**config.mk**
```make
export PLATFORM = asap7
export DESIGN_NAME = gpio_in_debounce_flat
export DESIGN_NICKNAME = d
export VERILOG_FILES = /design/src/rtl/gpio_in_debounce_if.sv /design/src/rtl/gpio_in_debounce.sv /design/src/flat_wrapper.sv
export SDC_FILE = /design/constraint.sdc
export NUM_CORES = 1
export LEC_CHECK = 0
export BUFFER_PORTS_ARGS = -buffer_cell BUFx2_ASAP7_75t_R
export CAP_MARGIN = 15
export CORE_ASPECT_RATIO = 2
export CORE_MARGIN = 1
export CORE_UTILIZATION = 50
export CORNER = BC
export DETAILED_ROUTE_END_ITERATION = 16
export PLACE_DENSITY = 0.79
export SETUP_SLACK_MARGIN = 50.0
export SYNTH_ARGS = -nofsm -noshare
export SYNTH_HDL_FRONTEND = slang
export SYNTH_SLANG_ARGS = --single-unit
```
**constraint.sdc**
```tcl
# times in ps, capacitances in fF
create_clock -name clk -period 195 [get_ports clk]
set_input_delay 39 -clock clk [delete_from_list [all_inputs] [get_ports clk]]
set_output_delay 39 -clock clk [all_outputs]
set_load 1 [all_outputs]
```
**src/rtl/gpio_in_debounce_if.sv**
```systemverilog
// rtl/gpio_in_debounce_if.sv - pad-to-GPIO-core conditioning bus; GPIO_DEB_IRQ_EN adds interrupt signals
interface gpio_in_debounce_if #(
    parameter int W = 32
);
    logic [W-1:0] pad_i;
    logic         deb_en;
    logic [W-1:0] gpio_io_i;
    logic [W-1:0] chg_pulse;
    logic         busy;
`ifdef GPIO_DEB_IRQ_EN
    logic [W-1:0] irq_mask;
    logic [W-1:0] irq_clr;
    logic [W-1:0] irq_status;
    logic         irq;

    modport master (
        output pad_i, deb_en, irq_mask, irq_clr,
        input  gpio_io_i, chg_pulse, busy, irq_status, irq
    );
    modport slave (
        input  pad_i, deb_en, irq_mask, irq_clr,
        output gpio_io_i, chg_pulse, busy, irq_status, irq
    );
`else
    modport master (
        output pad_i, deb_en,
        input  gpio_io_i, chg_pulse, busy
    );
    modport slave (
        input  pad_i, deb_en,
        output gpio_io_i, chg_pulse, busy
    );
`endif
endinterface

```
**src/rtl/gpio_in_debounce.sv**
```systemverilog
// rtl/gpio_in_debounce.sv - per-bit synchronizer + stability-count debouncer; GPIO_DEB_IRQ_EN adds change interrupts
module gpio_in_debounce #(
    parameter int C_GPIO_WIDTH  = 32,
    parameter int C_SYNC_STAGES = 2,
    parameter int C_DEB_CYCLES  = 16
) (
    input logic                clk,
    input logic                rst,
    gpio_in_debounce_if.slave  bus
);
    localparam int CW = $clog2(C_DEB_CYCLES + 1);
    localparam logic [CW-1:0] CNT_LAST = CW'(C_DEB_CYCLES - 1);

    typedef enum logic {ST_STABLE, ST_COUNT} state_t;

    logic [C_GPIO_WIDTH-1:0] sync_q [C_SYNC_STAGES];
    logic [C_GPIO_WIDTH-1:0] sync;
    logic                    deb_en_q;

    state_t                  state_q [C_GPIO_WIDTH];
    state_t                  state_d [C_GPIO_WIDTH];
    logic [CW-1:0]           cnt_q   [C_GPIO_WIDTH];
    logic [CW-1:0]           cnt_d   [C_GPIO_WIDTH];

    logic [C_GPIO_WIDTH-1:0] gpio_q, gpio_d;
    logic [C_GPIO_WIDTH-1:0] chg_q, chg_d;
    logic                    busy_q, busy_d;

    assign sync = sync_q[C_SYNC_STAGES-1];

    // Synchronizer chain and deb_en history (history tracks even in reset so release is not seen as a toggle)
    always_ff @(posedge clk) begin
        deb_en_q <= bus.deb_en;
        if (rst) begin
            for (int s = 0; s < C_SYNC_STAGES; s++) sync_q[s] <= '0;
        end else begin
            sync_q[0] <= bus.pad_i;
            for (int s = 1; s < C_SYNC_STAGES; s++) sync_q[s] <= sync_q[s-1];
        end
    end

    // State, counters and registered outputs
    always_ff @(posedge clk) begin
        if (rst) begin
            for (int b = 0; b < C_GPIO_WIDTH; b++) begin
                state_q[b] <= ST_STABLE;
                cnt_q[b]   <= '0;
            end
            gpio_q <= '0;
            chg_q  <= '0;
            busy_q <= 1'b0;
        end else begin
            for (int b = 0; b < C_GPIO_WIDTH; b++) begin
                state_q[b] <= state_d[b];
                cnt_q[b]   <= cnt_d[b];
            end
            gpio_q <= gpio_d;
            chg_q  <= chg_d;
            busy_q <= busy_d;
        end
    end

    // Next-state: a deb_en toggle only restarts counting; bypass follows sync; otherwise per-bit debounce
    always_comb begin
        gpio_d = gpio_q;
        chg_d  = '0;
        busy_d = 1'b0;
        for (int b = 0; b < C_GPIO_WIDTH; b++) begin
            state_d[b] = state_q[b];
            cnt_d[b]   = cnt_q[b];
        end
        if (bus.deb_en != deb_en_q) begin
            for (int b = 0; b < C_GPIO_WIDTH; b++) begin
                state_d[b] = ST_STABLE;
                cnt_d[b]   = '0;
            end
        end else if (!bus.deb_en) begin
            gpio_d = sync;
            chg_d  = sync ^ gpio_q;
            for (int b = 0; b < C_GPIO_WIDTH; b++) begin
                state_d[b] = ST_STABLE;
                cnt_d[b]   = '0;
            end
        end else begin
            for (int b = 0; b < C_GPIO_WIDTH; b++) begin
                case (state_q[b])
                    ST_STABLE: begin
                        if (sync[b] != gpio_q[b]) begin
                            if (C_DEB_CYCLES == 1) begin
                                gpio_d[b] = sync[b];
                                chg_d[b]  = 1'b1;
                            end else begin
                                state_d[b] = ST_COUNT;
                                cnt_d[b]   = CW'(1);
                            end
                        end
                    end
                    ST_COUNT: begin
                        if (sync[b] == gpio_q[b]) begin
                            state_d[b] = ST_STABLE;
                            cnt_d[b]   = '0;
                        end else if (cnt_q[b] == CNT_LAST) begin
                            gpio_d[b]  = sync[b];
                            chg_d[b]   = 1'b1;
                            state_d[b] = ST_STABLE;
                            cnt_d[b]   = '0;
                        end else begin
                            cnt_d[b] = cnt_q[b] + CW'(1);
                        end
                    end
                    default: begin
                        state_d[b] = ST_STABLE;
                        cnt_d[b]   = '0;
                    end
                endcase
            end
        end
        for (int b = 0; b < C_GPIO_WIDTH; b++) begin
            if (state_d[b] == ST_COUNT) busy_d = 1'b1;
        end
    end

    assign bus.gpio_io_i = gpio_q;
    assign bus.chg_pulse = chg_q;
    assign bus.busy      = busy_q;

`ifdef GPIO_DEB_IRQ_EN
    logic [C_GPIO_WIDTH-1:0] irq_status_q;
    logic                    irq_q;

    // Sticky change status (a new set beats a simultaneous clear) and its registered summary
    always_ff @(posedge clk) begin
        if (rst) begin
            irq_status_q <= '0;
            irq_q        <= 1'b0;
        end else begin
            irq_status_q <= (irq_status_q & ~bus.irq_clr) | (chg_q & bus.irq_mask);
            irq_q        <= |irq_status_q;
        end
    end

    assign bus.irq_status = irq_status_q;
    assign bus.irq        = irq_q;
`endif
endmodule
```
**src/flat_wrapper.sv**
```systemverilog
// flat-port wrapper written by rule: the top's interface ports become plain ports
module gpio_in_debounce_flat 
#(
    parameter int C_GPIO_WIDTH  = 32,
    parameter int C_SYNC_STAGES = 2,
    parameter int C_DEB_CYCLES  = 16
)
  (clk, rst, bus_pad_i, bus_deb_en, bus_gpio_io_i, bus_chg_pulse, bus_busy);
  gpio_in_debounce_if bus_i ();
  input logic clk;
  input logic rst;
  input wire logic [$bits(bus_i.pad_i)-1:0] bus_pad_i;
  input wire logic [$bits(bus_i.deb_en)-1:0] bus_deb_en;
  output wire logic [$bits(bus_i.gpio_io_i)-1:0] bus_gpio_io_i;
  output wire logic [$bits(bus_i.chg_pulse)-1:0] bus_chg_pulse;
  output wire logic [$bits(bus_i.busy)-1:0] bus_busy;
  assign bus_i.pad_i = bus_pad_i;
  assign bus_i.deb_en = bus_deb_en;
  assign bus_gpio_io_i = bus_i.gpio_io_i;
  assign bus_chg_pulse = bus_i.chg_pulse;
  assign bus_busy = bus_i.busy;
  gpio_in_debounce #(.C_GPIO_WIDTH(C_GPIO_WIDTH), .C_SYNC_STAGES(C_SYNC_STAGES), .C_DEB_CYCLES(C_DEB_CYCLES)) u_core (.clk(clk), .rst(rst), .bus(bus_i));
endmodule
```
==> results of run 1 <==
==> layer usage <==
metal | vias to the layer above | global-route usage [%] | routed length [um]
M4 | 56 | 1.53 | 369
M7 | - | 0 | 0
M6 | 0 | 0 | 0
M2 | 8196 | 23.1 | 1570
M5 | 0 | 1.47 | 61
M1 | 6087 | - | -
M3 | 718 | 20.9 | 2130
==> worst max-delay path, stage by stage, from the launching register on <==
cell and delay [ps]:
DFFHQNx2 44, OR3x1 24, OR4x1 27, AO22x1 21, AO221x1 27, OA21x2 21
OA31x2 17
==> through the flow <==
step	worst slack [ps]	util, %	hold slack, ps	cell area (um2)	TNS [ps]
after floorplan	-6.67	-	29.8	212	-6.67
after global placement	7.50	58.0	33.0	237	0
after detailed placement	6.14	58.0	33.1	237	0
after CTS	10.9	64.1	4.08	262	0
after global routing	6.32	65.1	4.20	267	0
final	8.22	65.1	7.48	267	0
==> flip-flops by register name, indices dropped and copies added (netlist names) <==
name,flops
u_core.bus.chg_pulse,32
u_core.bus.busy,1
u_core.deb_en_q,1
u_core.cnt_q,160
u_core.bus.gpio_io_i,32
u_core.state_q,32
u_core.sync_q,64
==> kinds of logic after synthesis <==
| logic type | Yosys count | share of synthesized area (%) |
|---|---|---|
| DFF | 322 | 45.4 |
| xor gates and xnor gates | 79 | 6.13 |
| buffers and inverters | 224 | 5.49 |
| and+or+nand+nor | 523 | 22.4 |
| AOI/OAI and AO/OA | 362 | 20.6 |
==> cell usage in the layout (no fill, tap or decap), drive strengths merged <==
cell / n
AOI211: 32
NAND2: 112
OR2: 7
OR4: 30
AND2: 80
INV: 175
NOR2: 71
AO221: 4
AO32: 25
OAI21: 64
OA211: 64
BUF: 539
OA21: 68
AND3: 123
AO22: 12
AO21: 34
XNOR2: 50
XOR2: 29
AOI21: 57
DFFHQN: 322
OR3: 100
OA31: 2
==> area by class of cell <==
type | count | area [um2]
fill | 1769 | 143
multi-input combinational | 964 | 105
sequential | 322 | 94.1
timing repair buffer | 513 | 47.0
inverter | 173 | 7.76
clock buffer | 26 | 6.28
tap | 212 | 6.18
clock inverter | 2 | 0.219
==> path summary, 6_finish.rpt <==
| check | to | slack, ps | depth (start not counted) |
|---|---|---|---|
| hold reg to reg | u_core.sync_q[0][63] | 31 | 1 |
| setup reg to reg | u_core.bus.busy | 8 | 6 |
| setup / recovery | u_core.bus.busy | 8 | 6 |
| hold / removal | u_core.bus.chg_pulse[24] | 7 | 3 |
==> report_power, final <==
part,internal (uW),switching [uW],total [uW]
logic,358,330,689
clock network,894,850,1740
registers,2550,39.0,2590
==> what timing repair did <==
action	CTS	global route
hold buffers	65	0
gates cloned	4	1
pin swaps	98	63
hold endpoints to repair	33	0
resized for setup	139	34
setup endpoints to repair	270	313
setup buffers	113	32
==> metrics, run 1 <==
RSZ-0062 raised after global routing=yes; P_leak=0.194 uW; crit end category=flop; drt total wl=4130 um; DRT iter0 DRCs=287; non-filler cells, final=2212; Fin. Hold Viols=0; Synth Register Bits=322; worst clock skew=6.34 ps; die height=30.8 um; synth top area cells=DFFHQNx1, AND3x1, NAND2x1; leading area contributor after synthesis=DFFHQNx1; VDD IR max=11700 uV; ys async rst share=0%; TritonRoute pass-1 iters=4; P&R area growth vs syn=29.0%; Detail Placement HPWL=2630 um; clock transition at the registers of the reported paths=18 ps; IO Pins=100; count leader, synth=DFFHQNx1; vias per inst=6.81; Routability Congestion=0.561; area of the core=410 um2; crit path time final=187 ps; Max Slew Vio Count=0; htree depth=1; Nets=2025; proportion of layout cells with a drive suffix above 1=44.7%; YS warnings=1; top_reg_cell synth=DFFHQNx1; Final setup viols=0; Critical Path Source Type=flop; FF-to-FF Start=u_core.cnt_q[0][105]; Die Width=16.4 um; Worst Tran Pin Value=114 ps; GRT Overall Usage=9.74%; syn nets=1545; Post-Syn Area per Cell=0.137 um2; Remaining DRCs=0; WL/cell=1.87 um; clock sinks=322; Antenna Cells=0; status=completed; area share of the largest cell type after synthesis=45.4%; most frequent cells after synthesis=DFFHQNx1, INVx1, AND3x1; Critical Path AT=248 ps; Die Area=504 um2; Distinct cells, synth=26; first-pass GRT wire length=6570 um; clk root buf=BUFx8; total CTS buffers=16; Hold Crit Start=bus_deb_en; area of the mapped netlist=207 um2; # Max-Cap Violations=0; Max-slew headroom=64.3%; Post-DRT Antenna Nets=0; FMAX=5350 MHz; P per Cell Area=18800 nW/um2; PortBufs=99; Crit path required time=256 ps; Initial Utilization=50.5%; Worst Setup SP=u_core.cnt_q[0][105]; CP max FO=2; post-route total power=5020 uW; Bufs on Longest Clock Path=3; Worst-Skew Late Latency=66 ps; kind of critical path=reg -> reg; register area share after synthesis=45.4%; vias=15100; period utilisation layout=95.8%; Synth Instances=1510; largest net degree at the start of global routing=67; row count=106; placed cells=1969; HP Class=in -> reg; vias in the first global route=13900; CTS tree=done; grt ovf=0
Note: power is estimated with default switching activity, not from simulation.
==> run 2: changes to the inputs <==
==> constraint.sdc (replaced) <==
# times in ps, capacitances in fF
create_clock -name clk -period 195 [get_ports clk]
set_input_delay 48.75 -clock clk [delete_from_list [all_inputs] [get_ports clk]]
set_output_delay 48.75 -clock clk [all_outputs]
set_load 1 [all_outputs]
==> metrics, run 2 (same netlist as run 1, synthesis figures left out) <==
status=completed; Reg power frac=50.4%; vias=15500; Detail Placement HPWL=2610 um; Routability Congestion=0.556; PortBufs=99; clk root buf=BUFx8; P_int=3860 uW; Top Registers=u_core.cnt_q x160, u_core.sync_q x64; IO Pins=100; vias in the first global route=14000; htree depth=1; vias per inst=6.96; Max Slew Vio Count=0; crit end category=flop; HP Class=in -> reg; proportion of layout cells with a drive suffix above 1=45.3%; clock power share=34.7%; clock transition at the registers of the reported paths=21 ps; placed cells=1963; crit path time final=191 ps; CTS tree=done; WL/cell=2.06 um; Post-DRT Antenna Nets=0; max reg flops=160; first-pass GRT wire length=6670 um; Critical Path Source Type=flop; Worst Tran Pin Value=109 ps; DRT iter0 DRCs=329; Final Hold Slack=1.49 ps; largest net degree at the start of global routing=67; row count=106; FMAX=5230 MHz; Biggest register=u_core.cnt_q; sw frac=24.6%; Critical Path AT=254 ps; worst clock skew=7.40 ps; clock sinks=322; most common cell after layout, fill and taps aside=BUFx3; VDD IR max=11600 uV; Final setup viols=0; most frequent cells in the layout=BUFx3, DFFHQNx1, INVx1, AND3x1, NAND2x1; Antenna Cells=0; drt total wl=4600 um; TritonRoute pass-1 iters=4; Nets=2042; die height=30.8 um; total CTS buffers=16; Worst-Skew Late Latency=67 ps; # Max-Cap Violations=0; area of the core=410 um2; worst path cell trace=OR3x2, OR4x1, AO22x1, OR4x1, OA31x2, OA31x2; switching power=1260 uW; CP max FO=2; non-filler cells, final=2229; Fin. Hold Viols=0; P per Cell Area=18700 nW/um2; CP max stage delay=39 ps; P_leak=0.205 uW; P&R area growth vs syn=32.8%; GRT Overall Usage=9.94%; kind of critical path=reg -> reg; Remaining DRCs=0; Logic pwr share=14.9%; period utilisation layout=98.0%; Crit path required time=258 ps; Die Area=504 um2; Die Width=16.4 um; fillers=1589; Initial Utilization=50.5%; grt ovf=0; Bufs on Longest Clock Path=3; RSZ-0062 raised after global routing=yes; Worst path slowest cell=DFFHQNx1; Max-slew headroom=66.0%
run 2: worst paths after layout:
path | from | endpoint | slack [ps] | cells past startpoint
setup / recovery | u_core.cnt_q[0][52] | u_core.bus.busy | 4 | 6
hold / removal | bus_pad_i[0] | u_core.sync_q[0][0] | 1 | 3
setup reg to reg | u_core.cnt_q[0][52] | u_core.bus.busy | 4 | 6
hold reg to reg | u_core.sync_q[0][9] | u_core.sync_q[0][41] | 27 | 1
run 2: power groups by stage:
stage	clock, uW	sequential (uW)	combinational (uW)
floorplan	0	2680	410
global placement	0	2680	514
detailed placement	0	2680	517
CTS	1780	2590	688
global route	1840	2580	788
finish	1780	2580	764
run 2: worst max-delay path: cells and delay by family (launching register included):
kind             cells  cell delay (ps)
AO/OA/AOI/OAI        3               60
flip-flops           1               39
AND/OR/NAND/NOR      3               86
run 2: routing by layer:
metal  GRT usage [%]  vias up  wire length [um]
M7                 0        -                 0
M6                 0        0                 1
M5              1.61        2                72
M4              2.21       61               517
M3              21.1      974              2400
M2              23.1     8363              1600
M1                 -     6121                 -
run 2: per-stage QoR:
step	setup TNS [ps]	worst slack (ps)	power, uW	area, um2	utilization [%]
after detailed placement	0	1.58	3190	237	57.8
after floorplan	-6.67	-6.67	3090	212	-
after global routing	0	2.24	5210	275	67.0
final	0	3.88	5130	275	67.0
after global placement	0	3.16	3190	237	57.8
after CTS	0	6.28	5050	266	64.9
run 2: timing repair:
| item | 4_1_cts | 5_1_grt |
|---|---|---|
| pin swaps | 102 | 85 |
| endpoints found under the setup margin | 230 | 322 |
| setup buffers | 140 | 42 |
| hold buffers | 32 | 0 |
| gates cloned | 13 | 11 |
| gates resized for setup | 172 | 76 |
| hold endpoints to repair | 32 | 0 |
run 2: layout make-up:
type | count | area (um2) | area share [%]
multi-input cells | 964 | 105 | 38.4
flip-flops and latches | 322 | 94.1 | 34.3
repair buffers | 530 | 54.4 | 19.8
inverters | 173 | 7.76 | 2.83
clock buffers | 23 | 6.18 | 2.25
well taps | 212 | 6.18 | 2.25
clock inverters | 5 | 0.467 | 0.170
